==> config.mk <==
export PLATFORM = ihp-sg13g2
export DESIGN_NAME = loop_addr_gen_flat
export DESIGN_NICKNAME = d
export VERILOG_FILES = /design/src/rtl/loop_addr_gen_if.sv /design/src/rtl/loop_addr_gen.sv /design/src/flat_wrapper.sv
export SDC_FILE = /design/constraint.sdc
export NUM_CORES = 1
export LEC_CHECK = 0
export BUFFER_PORTS_ARGS = -buffer_cell sg13g2_buf_2
export CELL_PAD_IN_SITES_DETAIL_PLACEMENT = 1
export CELL_PAD_IN_SITES_GLOBAL_PLACEMENT = 1
export CORE_UTILIZATION = 46
export DETAILED_ROUTE_END_ITERATION = 10
export GPL_ROUTABILITY_DRIVEN = 0
export PLACE_DENSITY = 0.74
export SYNTH_ARGS = -nofsm -noshare
export SYNTH_HDL_FRONTEND = slang
export SYNTH_SLANG_ARGS = --single-unit
==> constraint.sdc <==
create_clock -name clk -period 12.3 [get_ports clk]
set_input_delay 1.845 -clock clk [delete_from_list [all_inputs] [get_ports clk]]
set_output_delay 1.845 -clock clk [all_outputs]
set_load 0.1 [all_outputs]
==> src/rtl/loop_addr_gen_if.sv <==
// Bundle of the loop_addr_gen control, config and address-beat signals.
// Beat out one cycle after start; stall holds all state and drops addr_out_valid.
interface loop_addr_gen_if #(
    parameter int ADDR_WIDTH    = 8,
    parameter int ADDR_STRIDE_W = 8,
    parameter int LOOP_ITER_W   = 16,
    parameter int NUM_LOOPS     = 8
);
    localparam int LOOP_ID_W = $clog2(NUM_LOOPS);

    logic                     start;
    logic                     stall;
    logic [ADDR_WIDTH-1:0]    base_addr;
    logic                     cfg_loop_iter_v;
    logic [LOOP_ITER_W-1:0]   cfg_loop_iter;
    logic                     cfg_addr_stride_v;
    logic [ADDR_STRIDE_W-1:0] cfg_addr_stride;
    logic [ADDR_WIDTH-1:0]    addr_out;
    logic                     addr_out_valid;
    logic [LOOP_ID_W-1:0]     loop_index;
    logic                     busy;
    logic                     done;

    modport master (
        output start, stall, base_addr, cfg_loop_iter_v, cfg_loop_iter,
               cfg_addr_stride_v, cfg_addr_stride,
        input  addr_out, addr_out_valid, loop_index, busy, done
    );

    modport slave (
        input  start, stall, base_addr, cfg_loop_iter_v, cfg_loop_iter,
               cfg_addr_stride_v, cfg_addr_stride,
        output addr_out, addr_out_valid, loop_index, busy, done
    );
endinterface

==> src/rtl/loop_addr_gen.sv <==
// Nested-loop (odometer) address generator: first beat one cycle after start, one beat per cycle.
// stall freezes the address and every counter and suppresses addr_out_valid; no other backpressure.
module loop_addr_gen #(
    parameter int ADDR_WIDTH    = 8,
    parameter int ADDR_STRIDE_W = 8,
    parameter int LOOP_ITER_W   = 16,
    parameter int NUM_LOOPS     = 8
) (
    input  logic           clk,
    input  logic           reset,
    loop_addr_gen_if.slave bus
);
    localparam int LOOP_ID_W = $clog2(NUM_LOOPS);
    localparam int PTR_W     = $clog2(NUM_LOOPS + 1);

    typedef enum logic [1:0] {IDLE, RUN, DONE} state_t;

    state_t                   state_q, state_d;
    logic [PTR_W-1:0]         iter_ptr, stride_ptr, num_loops;
    logic [LOOP_ITER_W-1:0]   iter_tab   [NUM_LOOPS];
    logic [ADDR_STRIDE_W-1:0] stride_tab [NUM_LOOPS];
    logic [LOOP_ITER_W-1:0]   cnt_q      [NUM_LOOPS];
    logic [LOOP_ITER_W-1:0]   cnt_d      [NUM_LOOPS];
    logic [ADDR_WIDTH-1:0]    addr_q, addr_d;
    logic [ADDR_WIDTH-1:0]    n_ext, s_ext;
    logic [LOOP_ID_W-1:0]     adv_idx;
    logic                     carry, last_beat, beat, start_ok, cfg_ok;

    assign beat     = (state_q == RUN) && !bus.stall;
    assign start_ok = (state_q == IDLE) && bus.start;
    assign cfg_ok   = (state_q != RUN) && !start_ok;

    // Innermost active loop takes the +1; every loop that wraps gives back N*stride.
    always_comb begin
        carry   = 1'b1;
        adv_idx = '0;
        addr_d  = addr_q;
        n_ext   = '0;
        s_ext   = '0;
        for (int i = NUM_LOOPS - 1; i >= 0; i--) begin
            cnt_d[i] = cnt_q[i];
            if (PTR_W'(i) < num_loops && carry) begin
                n_ext = ADDR_WIDTH'(iter_tab[i]);
                s_ext = ADDR_WIDTH'(stride_tab[i]);
                if (cnt_q[i] == iter_tab[i]) begin
                    cnt_d[i] = '0;
                    addr_d   = addr_d - n_ext * s_ext;
                end else begin
                    cnt_d[i] = cnt_q[i] + LOOP_ITER_W'(1);
                    addr_d   = addr_d + s_ext;
                    carry    = 1'b0;
                    adv_idx  = LOOP_ID_W'(i);
                end
            end
        end
        last_beat = carry;
    end

    always_ff @(posedge clk or negedge reset) begin
        if (!reset) begin
            iter_ptr   <= '0;
            stride_ptr <= '0;
            num_loops  <= '0;
            addr_q     <= '0;
            for (int i = 0; i < NUM_LOOPS; i++) begin
                iter_tab[i]   <= '0;
                stride_tab[i] <= '0;
                cnt_q[i]      <= '0;
            end
        end else if (start_ok) begin
            num_loops  <= iter_ptr;
            addr_q     <= bus.base_addr;
            iter_ptr   <= '0;
            stride_ptr <= '0;
            for (int i = 0; i < NUM_LOOPS; i++) cnt_q[i] <= '0;
        end else begin
            if (cfg_ok && bus.cfg_loop_iter_v && iter_ptr != PTR_W'(NUM_LOOPS)) begin
                iter_tab[iter_ptr[LOOP_ID_W-1:0]] <= bus.cfg_loop_iter;
                iter_ptr <= iter_ptr + PTR_W'(1);
            end
            if (cfg_ok && bus.cfg_addr_stride_v && stride_ptr != PTR_W'(NUM_LOOPS)) begin
                stride_tab[stride_ptr[LOOP_ID_W-1:0]] <= bus.cfg_addr_stride;
                stride_ptr <= stride_ptr + PTR_W'(1);
            end
            if (beat) begin
                cnt_q  <= cnt_d;
                addr_q <= addr_d;
            end
        end
    end

    always_ff @(posedge clk or negedge reset) begin
        if (!reset) state_q <= IDLE;
        else        state_q <= state_d;
    end

    always_comb begin
        state_d = state_q;
        case (state_q)
            IDLE:    if (bus.start) state_d = (iter_ptr == '0) ? DONE : RUN;
            RUN:     if (beat && last_beat) state_d = DONE;
            DONE:    state_d = IDLE;
            default: state_d = IDLE;
        endcase
    end

    assign bus.addr_out       = addr_q;
    assign bus.addr_out_valid = beat;
    assign bus.busy           = (state_q == RUN);
    assign bus.done           = (state_q == DONE);
    assign bus.loop_index     = (state_q != RUN) ? '0 :
                                beat ? adv_idx : LOOP_ID_W'(num_loops - PTR_W'(1));
endmodule

==> src/flat_wrapper.sv <==
// flat-port wrapper written by rule: the top's interface ports become plain ports
module loop_addr_gen_flat 
#(
    parameter int ADDR_WIDTH    = 8,
    parameter int ADDR_STRIDE_W = 8,
    parameter int LOOP_ITER_W   = 16,
    parameter int NUM_LOOPS     = 8
)
  (clk, reset, bus_start, bus_stall, bus_base_addr, bus_cfg_loop_iter_v, bus_cfg_loop_iter, bus_cfg_addr_stride_v, bus_cfg_addr_stride, bus_addr_out, bus_addr_out_valid, bus_loop_index, bus_busy, bus_done);
  loop_addr_gen_if #(.ADDR_WIDTH(ADDR_WIDTH), .ADDR_STRIDE_W(ADDR_STRIDE_W), .LOOP_ITER_W(LOOP_ITER_W), .NUM_LOOPS(NUM_LOOPS)) bus_i ();
  input  logic clk;
  input  logic reset;
  input wire logic [$bits(bus_i.start)-1:0] bus_start;
  input wire logic [$bits(bus_i.stall)-1:0] bus_stall;
  input wire logic [$bits(bus_i.base_addr)-1:0] bus_base_addr;
  input wire logic [$bits(bus_i.cfg_loop_iter_v)-1:0] bus_cfg_loop_iter_v;
  input wire logic [$bits(bus_i.cfg_loop_iter)-1:0] bus_cfg_loop_iter;
  input wire logic [$bits(bus_i.cfg_addr_stride_v)-1:0] bus_cfg_addr_stride_v;
  input wire logic [$bits(bus_i.cfg_addr_stride)-1:0] bus_cfg_addr_stride;
  output wire logic [$bits(bus_i.addr_out)-1:0] bus_addr_out;
  output wire logic [$bits(bus_i.addr_out_valid)-1:0] bus_addr_out_valid;
  output wire logic [$bits(bus_i.loop_index)-1:0] bus_loop_index;
  output wire logic [$bits(bus_i.busy)-1:0] bus_busy;
  output wire logic [$bits(bus_i.done)-1:0] bus_done;
  assign bus_i.start = bus_start;
  assign bus_i.stall = bus_stall;
  assign bus_i.base_addr = bus_base_addr;
  assign bus_i.cfg_loop_iter_v = bus_cfg_loop_iter_v;
  assign bus_i.cfg_loop_iter = bus_cfg_loop_iter;
  assign bus_i.cfg_addr_stride_v = bus_cfg_addr_stride_v;
  assign bus_i.cfg_addr_stride = bus_cfg_addr_stride;
  assign bus_addr_out = bus_i.addr_out;
  assign bus_addr_out_valid = bus_i.addr_out_valid;
  assign bus_loop_index = bus_i.loop_index;
  assign bus_busy = bus_i.busy;
  assign bus_done = bus_i.done;
  loop_addr_gen #(.ADDR_WIDTH(ADDR_WIDTH), .ADDR_STRIDE_W(ADDR_STRIDE_W), .LOOP_ITER_W(LOOP_ITER_W), .NUM_LOOPS(NUM_LOOPS)) u_core (.clk(clk), .reset(reset), .bus(bus_i));
endmodule
==> metrics.txt, run 1 <==
flops & latches, synth 342; die area 180,000 sq um; Ys Warns 1; clock sinks 342; gr usage total 11.7%; required time of the critical path 12,460 ps; grt ovf 0; pin count of the biggest net entering global routing 9; Tap Cells 0; nets 5,094; Max Cap Viol 0; drt wl/cell 33.3 um; Clock Tree Root buf_16; max-fanout violation count 0; setup_tns 0 ps; Final Hold Viols 0; Slowest-stage cell, CP nand4_1; Clk Latency, worst-skew pair 290 ps; detailed-router iteration count before antenna repair 5; DRT Wirelength 169 mm; Syn Inst Count 5,524; Tcrit/Tclk final 84.1%; Tightest Pin Transition 931 ps; crit end category flop; DRT antenna net count 0; post_cts resized 0; hold buffer count at CTS 0; Synth cell types 45; share of layout cells above drive strength 1 3.95%; starting density of the core 46.6%; RSZ-0062 raised after global routing no; Synth area leader dfrbpq_1; Area growth syn-to-layout -3.99%; Syn Nets 5,562; top-count cell post-synth nand2_1; DRT iter0 DRCs 2,078; most frequent CP cell a221oi_1; Synth Flop Type dfrbpq_1; # DRC 0; min Tclk post-route 10,340 ps; dpl hpwl 132 mm; clk_skew 8.97 ps; Setup CP Type reg2reg; Syn Area/Cell 12.7 sq um; Vias 35,600; PortBufs 51; # setup viols final 0; total CTS buffers 52; vias in the first global route 35,800; Post-Syn Area 69,900 sq um; routed vias/inst 7.03; Synth top cells by count nand2_1 (674), buf_1 (637), o21ai_1 (570); H-tree Lvls 3; status completed; n_diodes 0; clk slew on worst S/H paths 30 ps; die height 425 um; critical path fanouts, max 8; CTS Buffer Depth 3; first-pass GRT wire length 255 mm; Synth top area share 24.0%; Critical Path AT 10,510 ps; Max Fclk 96.7 MHz; Hold Crit Class reg2reg; synth top area cells dfrbpq_1 (24%), xnor2_1 (7.5%), o21ai_1 (7.4%); Max-slew headroom 62.9%; Slew Limit Fails 0; setup repair bufs after CTS 0; sequential area share after synthesis 24.0%; TritonCTS clock tree built; initial antenna violation count 2; die width 425 um; io pins 52; total of fill cells in the finished design 10,900; crit path launch type flop; CP max stage delay 600 ps; num rows 102; Core Area 150,000 sq um
## routing by layer
metal   GRT usage [%]  vias up  routed length [um]
Metal5              0        -                 177
Metal4          0.232       13                5910
Metal3           18.9      817               75500
Metal2           28.5    17000               87000
Metal1              -    17700                   -
## sequential cells by signal (all words and copies together) (netlist names)
signal and cells:
u_core.stride_tab 64, u_core.num_loops 4, u_core.state_q 2, u_core.bus.addr_out 8, u_core.iter_ptr 4, u_core.iter_tab 128
u_core.stride_ptr 4, u_core.cnt_q 128
## area by class of cell
class	instances	area (sq um)	area share [%]
multi-input combinational	4184	44400	66.2
clock inverter	1	7.26	0.0108
sequential	342	16800	25.0
clock buffer	57	2590	3.85
inverter	118	659	0.981
timing repair buffer	358	2690	4.01
## cell usage in the layout, fill, tap and decap left out, drive strengths merged, types with 27 or more instances in the layout
| cell type | instances |
|---|---|
| inv | 119 |
| nand3 | 156 |
| or2 | 91 |
| nor4 | 125 |
| nand2b | 86 |
| and2 | 206 |
| xor2 | 239 |
| a221oi | 90 |
| nand4 | 80 |
| nor3 | 135 |
| nor2 | 401 |
| or4 | 27 |
| mux2 | 264 |
| nor2b | 51 |
| a21oi | 274 |
| or3 | 38 |
| buf | 415 |
| dfrbpq | 342 |
| xnor2 | 362 |
| o21ai | 570 |
| and4 | 51 |
| and3 | 66 |
| nand2 | 683 |
| a22oi | 74 |
| a21o | 92 |
## cells by family after synthesis
| group | Yosys count | share of synthesized area, % |
|---|---|---|
| flops | 342 | 24.0 |
| buf+inv | 998 | 12.5 |
| mux | 268 | 7.09 |
| simple gates | 2215 | 28.2 |
| xor+xnor | 601 | 12.5 |
| compound gates | 1100 | 15.8 |
## worst max-delay path: cells and delay by family (launching register included)
kind            cells  cell delay (ps)
simple gates       14             3810
compound gates     12             2460
xor+xnor           10             1820
mux                 5             1020
buf+inv             4              860
flops               1              230
## per-stage QoR
| stage | area [sq um] | cells | hold slack, ps | worst slack, ps | utilization, % |
|---|---|---|---|---|---|
| 6_report | 67100 | 5060 | 311 | 1960 | 44.7 |
| 3_5_place_dp | 64500 | 5002 | 305 | 2100 | 43.0 |
| 4_1_cts | 67100 | 5060 | 312 | 2090 | 44.7 |
| 5_1_grt | 67100 | 5060 | 320 | 1050 | 44.7 |
| 2_1_floorplan | 69900 | 5524 | 272 | 4640 | - |
| 3_3_place_gp | 64500 | 5002 | 295 | 2450 | 43.0 |
## path summary, 6_finish.rpt
| path | startpoint | end | slack, ps | cells after the start |
|---|---|---|---|---|
| setup / recovery | u_core.iter_tab[4]$_DFFE_PN0P_ | u_core.bus.addr_out[7]$_DFFE_PN0P_ | 1960 | 45 |
| hold / removal | u_core.cnt_q[79]$_DFFE_PN0P_ | u_core.cnt_q[79]$_DFFE_PN0P_ | 310 | 1 |
| setup reg to reg | u_core.iter_tab[4]$_DFFE_PN0P_ | u_core.bus.addr_out[7]$_DFFE_PN0P_ | 1960 | 45 |
| hold reg to reg | u_core.cnt_q[79]$_DFFE_PN0P_ | u_core.cnt_q[79]$_DFFE_PN0P_ | 310 | 1 |
| max in group asynchronous | reset | u_core.stride_tab[16]$_DFFE_PN0P_ | 8740 | 8 |
| min in group asynchronous | reset | u_core.cnt_q[101]$_DFFE_PN0P_ | 1790 | 1 |
Power of run 1 is left out: the tool's default activity adds up to more than one toggle a clock period on the data nets, which glitch-free logic cannot reach.
==> run 2, diff against run 1 <==
--- a/config.mk
+++ b/config.mk
@@ -5,13 +5,14 @@
 export SDC_FILE = /design/constraint.sdc
 export NUM_CORES = 1
 export LEC_CHECK = 0
+export ABC_AREA = 1
 export BUFFER_PORTS_ARGS = -buffer_cell sg13g2_buf_2
 export CELL_PAD_IN_SITES_DETAIL_PLACEMENT = 1
 export CELL_PAD_IN_SITES_GLOBAL_PLACEMENT = 1
-export CORE_UTILIZATION = 46
+export CORE_UTILIZATION = 45
 export DETAILED_ROUTE_END_ITERATION = 10
 export GPL_ROUTABILITY_DRIVEN = 0
-export PLACE_DENSITY = 0.74
+export PLACE_DENSITY = 0.78
 export SYNTH_ARGS = -nofsm -noshare
 export SYNTH_HDL_FRONTEND = slang
 export SYNTH_SLANG_ARGS = --single-unit
==> constraint.sdc (replaced) <==
create_clock -name clk -period 9 [get_ports clk]
set_input_delay 1.35 -clock clk [delete_from_list [all_inputs] [get_ports clk]]
set_output_delay 1.35 -clock clk [all_outputs]
set_load 0.1 [all_outputs]
==> run 2 against run 1 <==
First-iteration DRC count decreased by 16%. Sequential share of layout area increased by 2.6 points. Die area decreased by 21%. Final area decreased by 9.2%. The flow now finishes with violations (setup timing). Critical path type unchanged. Non-clock buffer count increased by 615. Register-to-register slack got worse by 3500 ps. Cell count increased by 2.5%. Count of clock-buffer cells in the layout unchanged. Via count decreased by 12%. Clock skew about the same.
==> metrics.txt, run 2 <==
min Tclk post-route 10,570 ps (was 10,340 ps); synth top area cells dfrbpq_1 (32%), nand2_1 (13%), xnor2_1 (7.9%) (was dfrbpq_1 (24%), xnor2_1 (7.5%), o21ai_1 (7.4%)); Clk Latency, worst-skew pair 290 ps (about the same); Critical Path AT 10,740 ps (was 10,510 ps); Tap Cells 0 (unchanged); largest registers u_core.cnt_q: 128 flops, u_core.iter_tab: 128 flops, u_core.stride_tab: 64 flops (unchanged); sequential area share after synthesis 31.6% (was 24.0%); clk_skew 8.91 ps (was 8.97 ps); die area 143,000 sq um (was 180,000 sq um); Non-Filler Instances 5,185 (was 5,060); DRT Metal2 WL 75.7 mm (was 87.0 mm); Syn Nets 4,477 (was 5,562); dpl hpwl 106 mm (was 132 mm); flops & latches, synth 342 (unchanged); max-fanout violation count 0 (unchanged); worst r2r src u_core.stride_tab[0]$_DFFE_PN0P_ (was u_core.iter_tab[4]$_DFFE_PN0P_); detailed-router iteration count before antenna repair 5 (unchanged); status finished, violations left (was completed); crit path launch type flop (unchanged); DRT antenna net count 0 (unchanged); Synth area leader dfrbpq_1 (unchanged); drt wl/cell 28.2 um (was 33.3 um); TritonCTS clock tree built (unchanged); Setup CP Type reg2reg (unchanged); mux contribution to synthesized area 0% (was 7.09%); initial antenna violation count 0 (was 2); Clock Tree Root buf_16 (unchanged); setup_tns -5450 ps (was 0 ps); Fin Hold WS 294 ps (was 311 ps); Tcrit/Tclk final 117% (was 84.1%); nets 5,219 (was 5,094); critical path fanouts, max 7 (was 8); hold buffer count at CTS 0 (unchanged); crit end category flop (unchanged); XOR/XNOR Fraction of Synth Area 14.1% (was 12.5%); n_diodes 0 (unchanged); Synth top cells by count nand2_1 (947), inv_1 (552), o21ai_1 (393) (was nand2_1 (674), buf_1 (637), o21ai_1 (570)); vias in the first global route 31,100 (was 35,800); Synth top area share 31.6% (was 24.0%); Post-Syn Area 53,000 sq um (was 69,900 sq um); crit path to u_core.bus.addr_out[7]$_DFFE_PN0P_ (unchanged); Metal3 Wirelength 63.2 mm (was 75.5 mm); Critical path origin u_core.stride_tab[0]$_DFFE_PN0P_ (was u_core.iter_tab[4]$_DFFE_PN0P_); die width 378 um (was 425 um); total of fill cells in the finished design 8,898 (was 10,900); gr usage total 12.9% (was 11.7%); Metal4 WL post-DR 7.26 mm (was 5.91 mm); first-pass GRT wire length 219 mm (was 255 mm); CP max stage delay 210 ps (was 600 ps); CTS Buffer Depth 3 (unchanged); Tightest Pin Transition 683 ps (was 931 ps); top-count cell post-synth nand2_1 (unchanged); Syn Area/Cell 11.9 sq um (was 12.7 sq um); Setup WS post-layout -1570 ps (was 1960 ps); Compound-Gate Fraction of Synth Area 12.7% (was 15.8%); grt ovf 0 (unchanged); PortBufs 51 (unchanged); pin count of the biggest net entering global routing 9 (unchanged); Max Cap Viol 0 (unchanged); Synth Flop Type dfrbpq_1 (unchanged); # setup viols final 4 (was 0); Core Area 117,000 sq um (was 150,000 sq um); starting density of the core 45.4% (was 46.6%); Slowest-stage cell, CP dfrbpq_2 (was nand4_1); reg-to-reg endpoint u_core.bus.addr_out[7]$_DFFE_PN0P_ (unchanged); RSZ-0062 raised after global routing yes (was no); Ys Warns 1 (unchanged); Vias 31,300 (was 35,600); largest family of logic cells by synthesized area simple AND/OR/NAND/NOR gates (unchanged); Slew Limit Fails 0 (unchanged); Synth cell types 31 (was 45); Max-slew headroom 72.8% (was 62.9%); num rows 90 (was 102); required time of the critical path 9170 ps (was 12,460 ps); io pins 52 (unchanged); most frequent CP cell nand3_1 (was a221oi_1); Reg2Reg Setup Slack -1570 ps (was 1960 ps); clk slew on worst S/H paths 30 ps (about the same); routed vias/inst 6.04 (was 7.03); DRT Wirelength 146 mm (was 169 mm); Area growth syn-to-layout 15.1% (was -3.99%); Syn Inst Count 4,439 (was 5,524); die height 378 um (was 425 um); share of layout cells above drive strength 1 7.29% (was 3.95%); # DRC 0 (unchanged); failing checks setup timing; most frequent cells in the layout nand2_1 (896), buf_1 (880), inv_1 (548) (was nand2_1 (674), o21ai_1 (570), nor2_1 (397)); placed cells 4,813 (was 5,002); simple-gate area share of the yosys netlist 31.4% (was 28.2%); Worst R2R Path Depth 112 (was 45); Core Util, Final 52.3% (was 44.7%); H-tree Lvls 3 (unchanged); Max Fclk 94.6 MHz (was 96.7 MHz); Hold Crit Class reg2reg (unchanged); DRT iter0 DRCs 1,751 (was 2,078); Final Hold Viols 0 (unchanged); clock sinks 342 (unchanged); leading cell type in the layout, fill and taps excluded nand2_1 (unchanged); total CTS buffers 52 (unchanged)
[run 2: cell count changes in the layout (fill, tap and decap cells not counted), sizes merged, moves of 76 or more]
cell / previous run / this run
buf: 415 / 1030
inv: 119 / 557
nor2: 401 / 281
or2: 91 / 10
nand3: 156 / 346
nor4: 125 / 20
nand2: 683 / 1058
mux2: 264 / 0
o21ai: 570 / 393
a221oi: 90 / 14
and2: 206 / 37
[run 2: cells by family (layout without fill, tap and decap cells)]
group | after synthesis | in the layout
compound gates | 714 | 714
xor+xnor | 515 | 515
buf+inv | 841 | 1587
flops | 342 | 342
simple gates | 2027 | 2027
[run 2: critical path: cells and delay by family, from the launching register on]
kind            cells  cell delay (ps)
compound gates      1               70
buf+inv            11              850
simple gates       96             8690
flops               1              210
xor+xnor            4              600
[run 2: worst min path at each step]
| stage | cells after the start | startpoint | slack [ps] | to |
|---|---|---|---|---|
| 6_report | 2 | u_core.iter_tab[34]$_DFFE_PN0P_ | 290 | u_core.iter_tab[34]$_DFFE_PN0P_ |
| 5_1_grt | 1 | u_core.stride_ptr[3]$_DFFE_PN0P_ | 310 | u_core.stride_ptr[3]$_DFFE_PN0P_ |
| 4_1_cts | 2 | u_core.iter_tab[34]$_DFFE_PN0P_ | 290 | u_core.iter_tab[34]$_DFFE_PN0P_ |
| 3_5_place_dp | 2 | u_core.iter_tab[34]$_DFFE_PN0P_ | 280 | u_core.iter_tab[34]$_DFFE_PN0P_ |
| 3_3_place_gp | 2 | u_core.iter_tab[34]$_DFFE_PN0P_ | 280 | u_core.iter_tab[34]$_DFFE_PN0P_ |
| 2_1_floorplan | 1 | u_core.stride_ptr[3]$_DFFE_PN0P_ | 260 | u_core.stride_ptr[3]$_DFFE_PN0P_ |
[run 2: repair_timing]
item / in CTS / in global routing
endpoints found under the setup margin: 4 / 5
gates resized for setup: 46 / 67
hold endpoints to repair: 0 / 0
pin swaps: 124 / 161
setup buffers: 228 / 90
[run 2: cell type report]
cell class	instances	area (sq um)	area share, %
multi-input combinational	3256	31200	51.1
clock inverter	1	7.26	0.0119
timing repair buffer	973	7380	12.1
inverter	556	3040	5.00
clock buffer	57	2590	4.24
sequential	342	16800	27.5
[run 2: per-stage QoR]
step | cell area [sq um] | setup WS (ps)
after floorplan | 53000 | 50.6
after global placement | 55600 | -429
after detailed placement | 55600 | -1010
after CTS | 60000 | -829
after global routing | 60900 | -2560
final | 60900 | -1570
[run 2: metal layers]
metal	global-route usage [%]	part of all wire [%]	vias to the layer above
Metal5	0	0.090	-
Metal2	31.4	52	14600
Metal3	20.4	43	954
Metal1	-	-	15800
Metal4	0.715	5.0	19
Power of run 2 is left out for the same reason.
==> run 3, diff against run 2 <==
--- a/config.mk
+++ b/config.mk
@@ -12,7 +12,7 @@
 export CORE_UTILIZATION = 45
 export DETAILED_ROUTE_END_ITERATION = 10
 export GPL_ROUTABILITY_DRIVEN = 0
-export PLACE_DENSITY = 0.78
+export PLACE_DENSITY_LB_ADDON = 0.1
 export SYNTH_ARGS = -nofsm -noshare
 export SYNTH_HDL_FRONTEND = slang
 export SYNTH_SLANG_ARGS = --single-unit
==> run 3 against run 2 <==
The flow still finishes with violations (setup timing). Non-clock buffer count down 70. Fmax up 7.9%. Critical path depth is 5 lower. Via count is 5.1% lower. Die area unchanged. Setup slack better by 780 ps. Wire length is 7.2% lower. Final area down 0.85%. Clock skew rose by 3.9 ps. Critical path type unchanged.
==> metrics.txt, run 3 (synthesis results as in run 2) <==
status finished, violations left (unchanged); failing checks setup timing (unchanged); CTS Buffer Depth 3 (unchanged); Core Util, Final 51.8% (was 52.3%); hold buffer count at CTS 0 (unchanged); critical path fanouts, max 5 (was 7); FF+latch area 16,800 sq um (about the same); crit end category flop (unchanged); worst slack, placed -683 ps (was -1010 ps); num rows 90 (unchanged); clock sinks 342 (unchanged); # setup viols final 4 (unchanged); # DRC 0 (unchanged); routed vias/inst 5.81 (was 6.04); Setup WS post-layout -791 ps (was -1570 ps); n_diodes 0 (unchanged); nets 5,149 (was 5,219); PortBufs 51 (unchanged); Final Hold Viols 0 (unchanged); io pins 52 (unchanged); multi-input logic area 31,200 sq um (about the same); starting density of the core 45.4% (unchanged); Hold Crit Class reg2reg (unchanged); max-fanout violation count 0 (unchanged); Setup CP Type reg2reg (unchanged); RSZ-0062 raised after global routing yes (unchanged); leading cell type in the layout, fill and taps excluded nand2_1 (unchanged); die area 143,000 sq um (unchanged); Max Cap Viol 0 (unchanged); initial antenna violation count 0 (unchanged); Area growth syn-to-layout 14.1% (was 15.1%); Tap Cells 0 (unchanged); CP max stage delay 220 ps (was 210 ps); TritonCTS clock tree built (unchanged); DRT iter0 DRCs 1,624 (was 1,751); gr usage total 12.0% (was 12.9%); Buf/Inv on CP 15 (was 11); Metal4 WL post-DR 3.93 mm (was 7.26 mm); Clock Tree Root buf_16 (unchanged); Slew Limit Fails 0 (unchanged); Core Area 117,000 sq um (unchanged); first-pass GRT wire length 205 mm (was 219 mm); dpl hpwl 106 mm (about the same); clk slew on worst S/H paths 30 ps (about the same); total of fill cells in the finished design 8,888 (was 8,898); clk_skew 12.8 ps (was 8.91 ps); die height 378 um (unchanged); Max Fclk 102 MHz (was 94.6 MHz); cell family with most CP delay simple AND/OR/NAND/NOR gates (unchanged); Tightest Pin Transition 604 ps (was 683 ps); most frequent cells in the layout nand2_1 (885), buf_1 (821), inv_1 (548) (was nand2_1 (896), buf_1 (880), inv_1 (548)); Metal3 Wirelength 57.9 mm (was 63.2 mm); DRT Metal2 WL 73.9 mm (was 75.7 mm); die width 378 um (unchanged); grt ovf 0 (unchanged); DRT antenna net count 0 (unchanged); pin count of the biggest net entering global routing 9 (unchanged); total CTS buffers 52 (unchanged); most frequent CP cell nand2_2 (was nand3_1); drt wl/cell 26.5 um (was 28.2 um); H-tree Lvls 3 (unchanged); Tcrit/Tclk final 109% (was 117%); crit path launch type flop (unchanged); detailed-router iteration count before antenna repair 5 (unchanged); min Tclk post-route 9790 ps (was 10,570 ps); Slowest-stage cell, CP dfrbpq_2 (unchanged); Clk Latency, worst-skew pair 290 ps (about the same); required time of the critical path 9170 ps (about the same); largest registers u_core.cnt_q: 128 flops, u_core.iter_tab: 128 flops, u_core.stride_tab: 64 flops (unchanged); Max-slew headroom 75.9% (was 72.8%); share of layout cells above drive strength 1 7.41% (was 7.29%); vias in the first global route 30,100 (was 31,100); Vias 29,700 (was 31,300); DRT Wirelength 136 mm (was 146 mm); Fin Hold WS 287 ps (was 294 ps); Critical Path AT 9960 ps (was 10,740 ps)
## run 3: cell types whose count changed in the layout (fill, tap and decap cells not counted), sizes merged
cell,before,now
buf,1030,960
## run 3: per-layer routing
metal / GRT usage [%] / share of wire [%] / vias up
Metal1: - / - / 15600
Metal2: 30.0 / 54 / 13600
Metal3: 18.8 / 43 / 493
Metal4: 0.349 / 2.9 / 2
Metal5: 0 / 0.021 / -
## run 3: timing repair
| item | CTS | global route |
|---|---|---|
| gates cloned | 0 | 0 |
| gates resized for setup | 26 | 86 |
| setup buffers | 128 | 82 |
| pin swaps | 76 | 218 |
| endpoints found under the setup margin | 4 | 5 |
## run 3: through the flow
step           cells  setup TNS, ps  area [sq um]
2_1_floorplan   4439              0         53000
3_3_place_gp    4851           -770         55900
3_5_place_dp    4851          -2410         55900
4_1_cts         5037          -2160         59500
5_1_grt         5115          -7520         60400
6_report        5115          -2710         60400
## run 3: area by class of cell
class	instances	share of cell area, %
sequential	342	27.8
timing repair buffer	903	11.3
clock inverter	1	0.0120
clock buffer	57	4.28
multi-input combinational	3256	51.6
inverter	556	5.03
## run 3: path summary, 6_finish.rpt
| check | end | cells past startpoint | slack (ps) | startpoint |
|---|---|---|---|---|
| max in group asynchronous | u_core.stride_tab[14]$_DFFE_PN0P_ | 7 | 6200 | reset |
| worst max-delay path | u_core.bus.addr_out[7]$_DFFE_PN0P_ | 107 | -790 | u_core.stride_tab[1]$_DFFE_PN0P_ |
| min in group asynchronous | u_core.cnt_q[126]$_DFFE_PN0P_ | 1 | 1280 | reset |
| worst min-delay path | u_core.stride_ptr[3]$_DFFE_PN0P_ | 1 | 290 | u_core.stride_ptr[3]$_DFFE_PN0P_ |
| worst min register to register | u_core.stride_ptr[3]$_DFFE_PN0P_ | 1 | 290 | u_core.stride_ptr[3]$_DFFE_PN0P_ |
| worst max register to register | u_core.bus.addr_out[7]$_DFFE_PN0P_ | 107 | -790 | u_core.stride_tab[1]$_DFFE_PN0P_ |
Power of run 3 is left out for the same reason.
